## config.mk

```make
export PLATFORM = ihp-sg13g2
export DESIGN_NAME = mc_ctrl
export DESIGN_NICKNAME = d
export VERILOG_FILES = /design/src/rtl/mc_ctrl_pkg.sv /design/src/rtl/mc_decode.sv /design/src/rtl/mc_ctrl.sv
export SDC_FILE = /design/constraint.sdc
export NUM_CORES = 1
export LEC_CHECK = 0
export ABC_AREA = 1
export BUFFER_PORTS_ARGS = -buffer_cell sg13g2_buf_2
export CAP_MARGIN = 20
export CORE_AREA = 20 20 83 86
export CTS_CLUSTER_DIAMETER = 30
export DETAILED_ROUTE_END_ITERATION = 12
export DIE_AREA = 0 0 103 106
export SLEW_MARGIN = 20
export SYNTH_ARGS = -nofsm -noshare
export SYNTH_HDL_FRONTEND = slang
export SYNTH_SLANG_ARGS = --single-unit
```

## constraint.sdc

```tcl
create_clock -name clk -period 0.8 [get_ports clk]
set_input_delay 0.16 -clock clk [delete_from_list [all_inputs] [get_ports clk]]
set_output_delay 0.16 -clock clk [all_outputs]
set_load 0.01 [all_outputs]
```

## src/rtl/mc_ctrl_pkg.sv

```systemverilog
// Shared encodings for the multi-cycle MIPS main controller.
// Holds the opcode/funct codes, the datapath select codes, the state
// encoding and the one-hot instruction class produced by mc_decode.
package mc_ctrl_pkg;

   // opcode field IR[31:26]
   localparam logic [5:0] OP_RTYPE = 6'h00;
   localparam logic [5:0] OP_JAL   = 6'h03;
   localparam logic [5:0] OP_BEQ   = 6'h04;
   localparam logic [5:0] OP_ORI   = 6'h0D;
   localparam logic [5:0] OP_LUI   = 6'h0F;
   localparam logic [5:0] OP_LW    = 6'h23;
   localparam logic [5:0] OP_SW    = 6'h2B;

   // funct field IR[5:0] for R-type
   localparam logic [5:0] FN_SLL  = 6'h00;
   localparam logic [5:0] FN_JR   = 6'h08;
   localparam logic [5:0] FN_ADDU = 6'h21;
   localparam logic [5:0] FN_SUBU = 6'h23;

   // immediate extender
   localparam logic [1:0] EXT_ZERO = 2'b00;
   localparam logic [1:0] EXT_SIGN = 2'b01;
   localparam logic [1:0] EXT_LUI  = 2'b10;

   // ALU operation
   localparam logic [2:0] ALU_ADD = 3'b000;
   localparam logic [2:0] ALU_SUB = 3'b001;
   localparam logic [2:0] ALU_OR  = 3'b010;

   // next-PC source
   localparam logic [1:0] NPC_PC4 = 2'b00;
   localparam logic [1:0] NPC_BR  = 2'b01;
   localparam logic [1:0] NPC_J   = 2'b10;
   localparam logic [1:0] NPC_JR  = 2'b11;

   // register-file destination select
   localparam logic [1:0] RD_RT  = 2'b00;
   localparam logic [1:0] RD_RD  = 2'b01;
   localparam logic [1:0] RD_R31 = 2'b10;

   // register-file write-data select
   localparam logic [1:0] WD_ALU = 2'b00;
   localparam logic [1:0] WD_DM  = 2'b01;
   localparam logic [1:0] WD_PC  = 2'b10;

   typedef enum logic [2:0] {
      S_FETCH  = 3'd0,
      S_DECODE = 3'd1,
      S_EXE    = 3'd2,
      S_MEM    = 3'd3,
      S_WB     = 3'd4
   } state_t;

   // exactly one bit set for any opcode/funct pair
   typedef struct packed {
      logic rtype_add;
      logic rtype_sub;
      logic jr;
      logic nop;
      logic ori;
      logic lui;
      logic lw;
      logic sw;
      logic beq;
      logic jal;
      logic illegal;
   } cls_t;

endpackage

```

## src/rtl/mc_decode.sv

```systemverilog
// Combinational instruction classifier.
// Ports:
//   opcode  in  6  IR[31:26]
//   funct   in  6  IR[5:0]
//   cls     out    one-hot instruction class (cls_t)
module mc_decode
   import mc_ctrl_pkg::*;
(
   input  logic [5:0] opcode,
   input  logic [5:0] funct,
   output cls_t       cls
);

   always_comb begin
      cls = '0;
      case (opcode)
         OP_RTYPE: begin
            case (funct)
               FN_ADDU: cls.rtype_add = 1'b1;
               FN_SUBU: cls.rtype_sub = 1'b1;
               FN_JR:   cls.jr        = 1'b1;
               // only sll is decoded from funct 0; the all-zero word acts as nop
               FN_SLL:  cls.nop       = 1'b1;
               default: cls.illegal   = 1'b1;
            endcase
         end
         OP_ORI:  cls.ori     = 1'b1;
         OP_LUI:  cls.lui     = 1'b1;
         OP_LW:   cls.lw      = 1'b1;
         OP_SW:   cls.sw      = 1'b1;
         OP_BEQ:  cls.beq     = 1'b1;
         OP_JAL:  cls.jal     = 1'b1;
         default: cls.illegal = 1'b1;
      endcase
   end

endmodule

```

## src/rtl/mc_ctrl.sv

```systemverilog
// Multi-cycle main controller for the MIPS datapath.
// Sequences each instruction through FETCH/DECODE/EXE/MEM/WB and drives
// every datapath select and write enable combinationally from the state,
// the decoded instruction class, zero and dm_ready.
// Ports:
//   clk, reset              clock (rising edge), async active-low reset
//   opcode, funct           instruction fields from the IR output
//   zero                    ALU equal flag, sampled in EXE for beq
//   dm_ready                data memory access complete (MEM state)
//   IRWr, PCWr, NPCOp       IR / PC load control
//   RFWr, RegDst, WDSel     register file write control
//   DMWr                    data memory write enable
//   EXTOp, ALUOp, ALUSrcB   extender / ALU control
//   instr_done              last cycle of every instruction
//   illegal                 unsupported instruction seen in DECODE
module mc_ctrl
   import mc_ctrl_pkg::*;
#(
   parameter int DM_HANDSHAKE = 1
) (
   input  logic       clk,
   input  logic       reset,
   input  logic [5:0] opcode,
   input  logic [5:0] funct,
   input  logic       zero,
   input  logic       dm_ready,
   output logic       IRWr,
   output logic       PCWr,
   output logic [1:0] NPCOp,
   output logic       RFWr,
   output logic       DMWr,
   output logic [1:0] EXTOp,
   output logic [2:0] ALUOp,
   output logic       ALUSrcB,
   output logic [1:0] RegDst,
   output logic [1:0] WDSel,
   output logic       instr_done,
   output logic       illegal
);

   state_t state_q, state_d;
   cls_t   cls;
   logic   rdy;

   mc_decode u_decode (
      .opcode (opcode),
      .funct  (funct),
      .cls    (cls)
   );

   // without the handshake every memory access completes in one MEM cycle
   assign rdy = (DM_HANDSHAKE != 0) ? dm_ready : 1'b1;

   always_ff @(posedge clk or negedge reset) begin
      if (!reset) state_q <= S_FETCH;
      else        state_q <= state_d;
   end

   always_comb begin
      state_d    = S_FETCH;
      IRWr       = 1'b0;
      PCWr       = 1'b0;
      NPCOp      = NPC_PC4;
      RFWr       = 1'b0;
      DMWr       = 1'b0;
      EXTOp      = EXT_ZERO;
      ALUOp      = ALU_ADD;
      ALUSrcB    = 1'b0;
      RegDst     = RD_RT;
      WDSel      = WD_ALU;
      instr_done = 1'b0;
      illegal    = 1'b0;

      case (state_q)
         S_FETCH: begin
            IRWr    = 1'b1;
            PCWr    = 1'b1;
            NPCOp   = NPC_PC4;
            state_d = S_DECODE;
         end

         S_DECODE: begin
            if (cls.jr) begin
               PCWr       = 1'b1;
               NPCOp      = NPC_JR;
               instr_done = 1'b1;
            end else if (cls.nop) begin
               instr_done = 1'b1;
            end else if (cls.illegal) begin
               illegal    = 1'b1;
               instr_done = 1'b1;
            end else if (cls.jal) begin
               // the PC register already holds PC+4, so jal needs no ALU work
               state_d = S_WB;
            end else begin
               state_d = S_EXE;
            end
         end

         S_EXE: begin
            state_d = S_WB;
            if (cls.rtype_add) begin
               ALUOp = ALU_ADD;
            end else if (cls.rtype_sub) begin
               ALUOp = ALU_SUB;
            end else if (cls.ori) begin
               EXTOp   = EXT_ZERO;
               ALUOp   = ALU_OR;
               ALUSrcB = 1'b1;
            end else if (cls.lui) begin
               EXTOp   = EXT_LUI;
               ALUOp   = ALU_ADD;
               ALUSrcB = 1'b1;
            end else if (cls.lw || cls.sw) begin
               EXTOp   = EXT_SIGN;
               ALUOp   = ALU_ADD;
               ALUSrcB = 1'b1;
               state_d = S_MEM;
            end else if (cls.beq) begin
               EXTOp      = EXT_SIGN;
               ALUOp      = ALU_SUB;
               instr_done = 1'b1;
               state_d    = S_FETCH;
               if (zero) begin
                  PCWr  = 1'b1;
                  NPCOp = NPC_BR;
               end
            end else begin
               state_d = S_FETCH;
            end
         end

         S_MEM: begin
            if (cls.sw) begin
               // hold the write strobe until memory acknowledges it
               DMWr = 1'b1;
               if (rdy) instr_done = 1'b1;
               else     state_d    = S_MEM;
            end else if (cls.lw) begin
               state_d = rdy ? S_WB : S_MEM;
            end else begin
               state_d = S_FETCH;
            end
         end

         S_WB: begin
            RFWr       = 1'b1;
            instr_done = 1'b1;
            if (cls.rtype_add || cls.rtype_sub) begin
               RegDst = RD_RD;
               WDSel  = WD_ALU;
            end else if (cls.lw) begin
               RegDst = RD_RT;
               WDSel  = WD_DM;
            end else if (cls.jal) begin
               RegDst = RD_R31;
               WDSel  = WD_PC;
               PCWr   = 1'b1;
               NPCOp  = NPC_J;
            end else begin
               RegDst = RD_RT;
               WDSel  = WD_ALU;
            end
         end

         default: state_d = S_FETCH;
      endcase

      // reset silences the datapath immediately, even mid-instruction
      if (!reset) begin
         IRWr       = 1'b0;
         PCWr       = 1'b0;
         NPCOp      = NPC_PC4;
         RFWr       = 1'b0;
         DMWr       = 1'b0;
         EXTOp      = EXT_ZERO;
         ALUOp      = ALU_ADD;
         ALUSrcB    = 1'b0;
         RegDst     = RD_RT;
         WDSel      = WD_ALU;
         instr_done = 1'b0;
         illegal    = 1'b0;
      end
   end

endmodule
```

## Word level (Yosys, flattened, before mapping)

Index checks and enable logic that the tools add are counted.

| word-level totals | value |
|---|---|
| register bits | 3 |
| output and inout bits | 18 |

| operators by class | value |
|---|---|
| equal/unequal tests | 13 |
| reductions and logical operators | 7 |
| muxes and demuxes | 107 |

Operators with widths:

| cell | number |
|---|---|
| $mux W1 | 65 |
| $mux W2 | 24 |
| $mux W3 | 12 |
| $eq A6 B6 Y1 const B | 4 |
| $eq A6 B4 Y1 const B | 3 |
| $logic_not A6 Y1 | 2 |
| $pmux W3 S4 | 1 |
| $pmux W1 S4 | 2 |
| $eq A3 B2 Y1 const B | 2 |
| $eq A6 B2 Y1 const B | 1 |
| $eq A6 B3 Y1 const B | 1 |
| $pmux W2 S3 | 1 |
| $reduce_or A6 Y1 | 1 |
| $mux W4 | 1 |
| $reduce_or A4 Y1 | 1 |
| $eq A3 B1 Y1 const B | 1 |
| $eq A3 B3 Y1 const B | 1 |
| $logic_not A3 Y1 | 1 |
| $logic_or A1 B1 Y1 | 2 |
| $pmux W1 S2 | 1 |

## Depth between registers and ports, before layout

Gate-level depths: netlist (run 1).

| logic depth | value |
|---|---|
| depth in word-level cells | 10 |
| depth in mapped cells | 9 |
| mapped depth without buffers | 9 |

## Cells and area by module

From an unflattened synthesis (run 1), not the netlist that was laid out.

| second synthesis, totals | value |
|---|---|
| cell total of the unflattened synthesis | 124 |
| area, all modules | 1123.1 sq um |

Modules (own cells, without submodules):

| module | sequential area each (sq um) | cells each | area each (sq um) | times used |
|---|---|---|---|---|
| mc_ctrl | 147.0 | 79 | 762.0 | 1 |
| mc_decode | 0.0 | 45 | 361.1 | 1 |

## Worst setup path before layout (run 1)

Ideal clock, no wire load.

| path | value |
|---|---|
| path kind | register to output |
| from | register state_q[0] |
| to | output PCWr |
| setup slack | -78 ps |
| cell stages (with the launch flop) | 6 |
| data arrival time | 718 ps |
| path through | dfrbpq_1 > inv_8 > nand4_1 > nor2_2 > nor2_1 > nand3_1 |

| on the way | value |
|---|---|
| word-level cells in the longest chain between the ends | 3 |
| elaborated cells between the ends (all ways) | 6 |

Ends and longest elaborated chain:

| element | RTL line | source |
|---|---|---|
| from (decl) | mc_ctrl.sv:41 | `state_t state_q, state_d;` |
| from (signal assigned) | mc_ctrl.sv:56 | `else state_q <= state_d;` |
| $eq A3 B3 Y1 (tied with other cells) | mc_ctrl.sv:74 | `case (state_q)` |
| $pmux W1 S4 * | mc_ctrl.sv:74 |  |
| $mux W1 * | mc_ctrl.sv:170 | `if (!reset) begin` |
| to (decl) | mc_ctrl.sv:28 | `output logic PCWr,` |

Mark *: on every way between the ends. The rest lies on a longest branch, timed or not.

## Worst setup path in the final report (run 1)

| path | value |
|---|---|
| from | register state_q[1] |
| to | output instr_done |

| on the way | value |
|---|---|
| word-level cells in the longest chain between the ends | 3 |
| elaborated cells between the ends (all ways) | 6 |

Ends and longest elaborated chain:

| element | RTL line | source |
|---|---|---|
| $eq A3 B3 Y1 (tied with other cells) | mc_ctrl.sv:74 |  |
| $pmux W1 S4 * | mc_ctrl.sv:74 |  |
| $mux W1 * | mc_ctrl.sv:170 |  |
| to (decl) | mc_ctrl.sv:37 | `output logic instr_done,` |

Marks and branches as above.

==> impl_metrics.tcl, run 1 <==
set metrics [dict create \
    internal_power_mw 0.573 \
    drv_cap 0 \
    seqPwrFrac_pct 32.3 \
    hold_path_class "in2async" \
    synthCells 95 \
    violations "setup timing" \
    rsz0062_at_grt "yes" \
    p_sw_share_pct 33.3 \
    final_max_slew_viol_count 0 \
    worstMarginPinSlew_ns 0.153 \
    worst-r2r-cell-count 6 \
    finalHoldViolCount 0 \
    cts_buffer_depth 2 \
    vias 799 \
    synth_top_area_share_pct 16.8 \
    wirelength_um 3320 \
    maxSlewHeadroom_pct 93.9 \
    grt_pass1_vias 795 \
    cellPowerDensity_nw_per_um2 479 \
    grt.overflow.total 0 \
    final_cell_area_um2 1790 \
    fin_nets 192 \
    grt.total_usage_pct 4.29 \
    start_kind "register" \
    ys.flop_type "dfrbpq_1" \
    crit_required_ns 0.64 \
    wl_metal2_um 2340 \
    antenna_cells 0 \
    first_pass_iters 4 \
    syn_to_final_growth_pct 97.6 \
    avgRoutedWirePerCell_um 19.0 \
    crit_slowest_cell "dfrbpq_2" \
    r2r_slack_ns -0.01 \
    clk_pin_slew_ns 0.03 \
    syn_nets 111 \
    fin_crit_ns 1.13 \
    cp_num_buf_inv 5 \
    initial_core_util_pct 24.0 \
    place_ws_ns -0.240 \
    die_x_um 103 \
    dr_wl_metal3_um 921 \
    period_share_pct 141 \
    antenna_left 0 \
    cts_root_buffer "buf_2" \
    report.power.total_mw 0.859 \
    num_io_pins 34 \
    drt_iter0_drc 43 \
    portBuffers 32 \
    top_layer "Metal4" \
    synth_most_common_cell "nand2_1" \
    antenna_found_initial 0 \
    setup_slack_ns -0.328 \
    via_per_inst 4.57 \
    clock-skew-final_ns 0.00363 \
    cts_tree "done" \
    cp.arrival_ns 0.97 \
    placed_cell_area_um2 1480 \
    tns_ns -4.61 \
    ys_seq_area_share_pct 16.2 \
    largest-register "state_q" \
    synth-seq-cells 3 \
    largest_register_ffs 3 \
    grt_max_degree 6 \
    cts_sinks 3 \
    p_leak_nw 133 \
    ys_types 20 \
    path_delay_family "buffers and inverters" \
    syn_area_per_cell_um2 9.55 \
    drive_gt1_share_pct 44.6 \
    synth_common_cells "21 x nand2_1, 14 x nor2_1, 12 x inv_1" \
    path_max_fanout 5 \
    power_frac_clock_pct 14.8 \
    drv_fanout 0 \
    holdBufCountCts 0 \
    die_height_um 106 \
    synth_largest_area_cell "nand2_1" \
    r2r-end "state_q[2]" \
    setup_viol 19 \
    cp-end-kind "output port" \
    stdcell_count 175 \
    hold_slack_ns 0.339 \
    fmax_mhz 886 \
    syn_area_um2 907 \
    p_sw_mw 0.286 \
    timing.rr.start "state_q[0]" \
    path_cells "buf_1 > inv_2 > nand4_1 > buf_2 > buf_1 > nand2_2 > nor2_2 > nand2_2 > buf_8" \
    dp_hpwl_um 2780 \
    vdd_drop_max_uv 2910 \
    postLayoutCoreUtil_pct 47.5 \
    routabilityCongestion 0.492 \
    wl_metal4_um 55 \
    dieArea_um2 10900 \
    htree_levels 1 \
    nWellTaps 0 \
    grt_first_pass_wirelength_um 5080 \
    dp.cells 163 \
    coreArea_um2 3770 \
    worst_path_largest_cell_delay_ns 0.21 \
    clk_latency_ns 0.14 \
    yosysWarnings 1 \
    crit_type "reg2out" \
    ys_top_cells_by_area "nand2_1 17%, dfrbpq_1 16%, nor2_1 11%" \
    drc 0 \
    combPwrFrac_pct 52.9 \
    top_regs "state_q x3" \
    status "finished with violations" \
    row_count 16 \
    cts_buffers 3 \
]
## logic make-up (layout without fill, tap and decap cells)
logic type / Yosys count / count (layout) / share of synthesized area [%]
AOI/OAI and AO/OA: 7 / 7 / 7.20
buffers and inverters: 18 / 98 / 13.2
DFF: 3 / 3 / 16.2
other: 1 / 1 / 0.800
and+or+nand+nor: 66 / 66 / 62.6
## what timing repair did
item | in CTS | in global routing
endpoints found under the hold margin | 0 | 0
setup buffers | 4 | 4
endpoints found under the setup margin | 19 | 19
pin swaps | 9 | 3
resized for setup | 9 | 19
cloned | 0 | 0
## power by group through the flow
stage	Clock, mW	Sequential (mW)	Combinational (mW)
after floorplan	0	0.280	0.161
after global placement	0	0.278	0.340
after detailed placement	0	0.279	0.351
after CTS	0.127	0.278	0.388
after global routing	0.140	0.278	0.493
final	0.127	0.277	0.455
## how the worst max path moves through the flow
stage,to,start,slack (ns),cells past startpoint
floorplan,NPCOp[1],state_q[1],-0.04,4
global placement,PCWr,funct[5],-0.19,7
detailed placement,instr_done,opcode[4],-0.24,9
CTS,instr_done,state_q[2],-0.30,10
global route,instr_done,state_q[2],-0.40,10
finish,instr_done,state_q[1],-0.33,9
## layout by cell type, fill, tap and decap left out
cell type,instances
buf_8,6
nor2b_1,2
buf_16,2
buf_1,41
nor2_1,8
nand2b_1,1
o21ai_1,4
nor3_1,3
a21oi_2,1
nand4_1,1
inv_8,1
nand3_1,8
tielo,1
buf_2,32
a21oi_1,1
nor2_2,12
nor2b_2,2
nor4_2,1
a22oi_1,1
nor3_2,1
inv_2,6
nand2_1,16
inv_1,10
nand2_2,11
dfrbpq_2,3
## layout make-up
cell class	count	area, um2
timing repair buffer	78	793
sequential	3	152
tie	1	7.26
multi-input combinational	73	697
inverter	16	111
fill	263	1980
clock inverter	1	5.44
clock buffer	3	27.2
## layer usage
metal   vias to the layer above  track usage, %
Metal4                        0               0
Metal1                      455               -
Metal3                       12            4.31
Metal5                        -               0
Metal2                      332            14.4
(Power assumes the default switching activity.)
==> run 2: changes to the inputs <==
- ABC_AREA: 1 -> 0
==> run 2 against run 1 <==
Net effect: the run still ends with setup timing unresolved; sequential share of layout area is 0.51 points lower; final area rose by 6.4%; worst hold slack got worse by 0.096 ns; routed wire length grew 7.7%; largest cell class unchanged.
==> impl_metrics.tcl, run 2 <==
set metrics [dict create \
    nWellTaps 0 \
    coreArea_um2 3770 \
    antenna_cells 0 \
    die_x_um 103 \
    cts_root_buffer "buf_2" \
    min_to "state_q[0]" \
    fmax_mhz 868 \
    setup_slack_ns -0.352 \
    grt.total_usage_pct 4.40 \
    grt_max_degree 7 \
    violations "setup timing" \
    dp_hpwl_um 2710 \
    num_io_pins 34 \
    crit_type "reg2out" \
    drc 0 \
    avgRoutedWirePerCell_um 21.9 \
    clock-skew-final_ns 0.00125 \
    grt_first_pass_wirelength_um 5410 \
    final_common_cell "buf_1" \
    synth_common_cells "7 x nor2_1, 6 x a21oi_1, 6 x inv_1, 6 x nand4_1, 6 x nor3_1" \
    fin_nets 180 \
    drv_cap 0 \
    holdCritStartpoint "dm_ready" \
    rsz0062_at_grt "yes" \
    hold_path_class "in2reg" \
    postLayoutCoreUtil_pct 50.5 \
    first_pass_iters 4 \
    period_share_pct 144 \
    yosysWarnings 1 \
    layout_common_cells "40 x buf_1, 38 x buf_2, 8 x nor2_2" \
    p_leak_nw 132 \
    htree_levels 1 \
    maxSlewHeadroom_pct 93.1 \
    r2r-end "state_q[2]" \
    cp.arrival_ns 0.99 \
    status "finished with violations" \
    syn_area_per_cell_um2 11.0 \
    synthCells 76 \
    syn_to_final_growth_pct 127 \
    holdBufCountCts 0 \
    filler_cell_count 243 \
    hold_depth 3 \
    grt_pass1_vias 881 \
    drive_gt1_share_pct 46.0 \
    start_kind "register" \
    die_height_um 106 \
    fin_crit_ns 1.15 \
    wirelength_um 3580 \
    clk_pin_slew_ns 0.03 \
    routabilityCongestion 0.533 \
    synth_largest_area_cell "dfrbpq_1" \
    syn_nets 92 \
    vias 842 \
    grt.overflow.total 0 \
    largest-register "state_q" \
    cp-end-kind "output port" \
    worstMarginPinSlew_ns 0.174 \
    clk_latency_ns 0.13 \
    synth_most_common_cell "nor2_1" \
    antenna_left 0 \
    largest_register_ffs 3 \
    ys_types 25 \
    placed_cell_area_um2 1470 \
    worst-r2r-cell-count 6 \
    synth_top_area_share_pct 17.5 \
    ys_top_cells_by_area "dfrbpq_1 18%, nand4_1 7.8%, a21oi_1 6.5%" \
    setup_viol 19 \
    cts_tree "done" \
    top_regs "state_q x3" \
    dieArea_um2 10900 \
    path_max_fanout 3 \
    cts_sinks 3 \
    ys_seq_area_share_pct 17.5 \
    drt_iter0_drc 67 \
    timing.rr.start "state_q[2]" \
    drv_fanout 0 \
    row_count 16 \
    initial_core_util_pct 22.2 \
    cts_buffers 3 \
    r2r_slack_ns -0.09 \
    syn_area_um2 838 \
    final_cell_area_um2 1910 \
    antenna_found_initial 0 \
    via_per_inst 5.17 \
    vdd_drop_max_uv 3340 \
    cellPowerDensity_nw_per_um2 421 \
    final_max_slew_viol_count 0 \
    crit_required_ns 0.64 \
    portBuffers 32 \
    finalHoldViolCount 0 \
    cts_buffer_depth 2 \
    ys.flop_type "dfrbpq_1" \
    synth-seq-cells 3 \
]
-- run 2: logic make-up after synthesis --
logic type / count (synthesis) / synth area share (%)
buffers and inverters: 9 / 7.36
other: 1 / 0.866
AOI/OAI and AO/OA: 14 / 16.9
and+or+nand+nor: 49 / 57.4
DFF: 3 / 17.5
-- run 2: cell type report --
type | count | area [um2] | area share [%]
multi-input cells | 63 | 715 | 37.5
repair buffers | 86 | 967 | 50.7
tie cells | 1 | 7.26 | 0.381
clock inverters | 1 | 5.44 | 0.285
clock buffers | 3 | 27.2 | 1.43
flip-flops and latches | 3 | 152 | 7.99
inverters | 6 | 32.7 | 1.71
-- run 2: worst max path at each step --
stage          startpoint  endpoint  slack, ns
2_1_floorplan   opcode[5]      PCWr      -0.25
3_3_place_gp    opcode[3]      PCWr      -0.34
3_5_place_dp    opcode[3]      PCWr      -0.35
4_1_cts        state_q[2]      PCWr      -0.35
5_1_grt        state_q[2]      PCWr      -0.43
6_report       state_q[2]      PCWr      -0.35
-- run 2: critical path, stage by stage, from the launching register on --
cell and delay, ns:
dfrbpq_2 0.19, nand2b_2 0.12, nand2b_1 0.11, or2_2 0.15, o21ai_1 0.12, or3_1 0.10, buf_2 0.08
-- run 2: layer usage --
| layer | wire (um) | GRT usage [%] |
|---|---|---|
| Metal3 | 1490 | 6.22 |
| Metal2 | 1950 | 12.2 |
| Metal5 | 0 | 0 |
| Metal4 | 128 | 0.138 |
-- run 2: stage by stage --
step	worst slack [ns]	std cells	hold slack [ns]	TNS (ns)	power [mW]
2_1_floorplan	-0.247	76	0.253	-0.966	0.426
3_3_place_gp	-0.337	148	0.343	-4.34	0.576
3_5_place_dp	-0.352	148	0.350	-4.61	0.586
4_1_cts	-0.351	164	0.241	-4.76	0.762
5_1_grt	-0.432	163	0.252	-6.35	0.866
6_report	-0.352	163	0.243	-5.00	0.804
-- run 2: repair_timing --
action | in CTS | in global routing
gates resized for setup | 18 | 21
setup buffers | 14 | 3
gates cloned | 0 | 0
pin swaps | 19 | 19
setup endpoints to repair | 19 | 20
-- run 2: power breakdown --
part           total [mW]  switching, mW  internal [mW]
clock               0.125         0.0480         0.0768
combinational       0.410          0.172          0.237
sequential          0.269         0.0209          0.248
==> run 3: changes to the inputs <==
- CELL_PAD_IN_SITES_DETAIL_PLACEMENT: unset -> 1
- CELL_PAD_IN_SITES_GLOBAL_PLACEMENT: unset -> 2
- CORE_AREA: 20 20 83 86 -> unset
- CORE_MARGIN: unset -> 20
- CORE_UTILIZATION: unset -> 20
- DIE_AREA: 0 0 103 106 -> unset
- PLACE_DENSITY_LB_ADDON: unset -> 0.1
==> run 3 against run 2 <==
Net effect: sequential share of layout area increased by 0.32 points; final area fell by 3.9%; clock-buffer cell count unchanged; largest cell class unchanged; the run still ends with setup timing unresolved; critical path depth rose by 1; die area rose by 0.48%; critical endpoint is now instr_done; critical path type is now in2out; clock skew about the same; worst hold slack better by 0.0018 ns; global-route usage is 0.38 points higher; non-clock buffer count is 4 higher.
==> impl_metrics.tcl, run 3 (synthesis results as in run 2) <==
set metrics [dict create \
    postLayoutCoreUtil_pct 47.1 \
    crit_required_ns 0.64 \
    drive_gt1_share_pct 49.1 \
    report.power.total_mw 0.789 \
    via_per_inst 4.92 \
    holdCritStartpoint "dm_ready" \
    timing.rr.start "state_q[2]" \
    cts_root_buffer "buf_2" \
    worst-path-stages 7 \
    crit_type "in2out" \
    clock-skew-final_ns 0.00119 \
    initial_core_util_pct 21.5 \
    maxSlewHeadroom_pct 92.0 \
    coreArea_um2 3890 \
    cp_num_buf_inv 2 \
    combPwrFrac_pct 50.1 \
    antenna_found_initial 0 \
    stdcell_count 167 \
    largest_register_ffs 3 \
    path_delay_family "simple AND/OR/NAND/NOR gates" \
    drc 0 \
    cts_tree "done" \
    setup_viol 19 \
    drv_cap 0 \
    wl_metal4_um 0 \
    p_leak_nw 123 \
    vdd_drop_max_uv 1590 \
    status "finished with violations" \
    cellPowerDensity_nw_per_um2 431 \
    hold_depth 3 \
    nWellTaps 0 \
    worstMarginPinSlew_ns 0.201 \
    clk_latency_ns 0.13 \
    portBuffers 32 \
    tns_ns -5.00 \
    dr_wl_metal3_um 1510 \
    first_pass_iters 4 \
    cp-end-kind "output port" \
    antenna_cells 0 \
    start_kind "input pin" \
    fmax_mhz 873 \
    die_height_um 105 \
    clk_pin_slew_ns 0.03 \
    power_frac_clock_pct 15.4 \
    seqPwrFrac_pct 34.4 \
    drt_iter0_drc 40 \
    final_max_slew_viol_count 0 \
    fin_nets 184 \
    cp.arrival_ns 0.99 \
    grt_max_degree 6 \
    die_x_um 105 \
    fin_crit_ns 1.15 \
    vias 821 \
    internal_power_mw 0.542 \
    path_max_fanout 4 \
    grt_pass1_vias 912 \
    worst_path_largest_cell_delay_ns 0.21 \
    row_count 16 \
    placed_cell_area_um2 1490 \
    path_cells "buf_2 > nand3_1 > nor4_2 > nand4_1 > nand4_1 > a21o_1 > buf_2" \
    worst-r2r-cell-count 6 \
    num_io_pins 34 \
    routabilityCongestion 0.536 \
    syn_to_final_growth_pct 119 \
    antenna_left 0 \
    final_common_cell "buf_2" \
    period_share_pct 143 \
    wl_metal2_um 2190 \
    grt.overflow.total 0 \
    p_sw_mw 0.247 \
    grt.total_usage_pct 4.78 \
    finalHoldViolCount 0 \
    cts_buffers 3 \
    grt_first_pass_wirelength_um 5840 \
    top_regs "state_q x3" \
    largest-register "state_q" \
    hold_path_class "in2reg" \
    holdBufCountCts 0 \
    rsz0062_at_grt "yes" \
    htree_levels 1 \
    cts_buffer_depth 2 \
    dieArea_um2 11000 \
    final_cell_area_um2 1830 \
    p_sw_share_pct 31.3 \
    dp_hpwl_um 3010 \
    crit_start "opcode[1]" \
    avgRoutedWirePerCell_um 22.2 \
    crit_slowest_cell "nor4_2" \
    layout_common_cells "50 x buf_2, 38 x buf_1, 8 x nor2_2" \
    drv_fanout 0 \
    wirelength_um 3700 \
    setup_slack_ns -0.346 \
    cts_sinks 3 \
    dp.cells 153 \
    violations "setup timing" \
]
## run 3: cell count changes in the layout (fill, tap and decap cells not counted), sizes merged
cell  previous run  this run
buf             89        93
## run 3: worst paths after layout
path	end	slack (ns)
worst min-delay path	state_q[0]	0.24
worst min register to register	state_q[1]	0.40
worst max register to register	state_q[2]	-0.12
max in group asynchronous	state_q[0]	0.43
worst max-delay path	instr_done	-0.35
min in group asynchronous	state_q[1]	0.29
## run 3: power by group through the flow
| stage | Sequential, mW | Combinational (mW) | Clock, mW |
|---|---|---|---|
| global placement | 0.263 | 0.325 | 0 |
| finish | 0.272 | 0.396 | 0.122 |
| floorplan | 0.251 | 0.175 | 0 |
| detailed placement | 0.266 | 0.333 | 0 |
| CTS | 0.269 | 0.376 | 0.125 |
| global route | 0.275 | 0.443 | 0.143 |
## run 3: layer usage
metal   track usage (%)  part of all wire [%]
Metal4                0                     0
Metal5                0                     0
Metal2             12.8                    59
Metal3             7.10                    41
## run 3: what timing repair did
action	4_1_cts	5_1_grt
endpoints found under the hold margin	0	0
setup buffers	9	4
endpoints found under the setup margin	20	20
pin swaps	14	17
gates resized for setup	26	14
## run 3: area by class of cell
type | count | area [um2]
fill | 319 | 2060
timing repair buffer | 90 | 885
multi-input combinational | 63 | 722
sequential | 3 | 152
inverter | 6 | 32.7
clock buffer | 3 | 27.2
tie | 1 | 7.26
clock inverter | 1 | 5.44
## run 3: stage by stage
step / setup slack (ns) / hold WS [ns]
after detailed placement: -0.392 / 0.353
after floorplan: -0.247 / 0.253
final: -0.346 / 0.245
after global placement: -0.356 / 0.352
after global routing: -0.442 / 0.245
after CTS: -0.363 / 0.238
## run 3: worst reg2reg max path: stages, from the launching register on
cell and delay (ns):
dfrbpq_2 0.20, nand2b_2 0.12, nor4_2 0.13, buf_2 0.12, buf_2 0.07, nand3b_1 0.08
o21ai_1 0.06
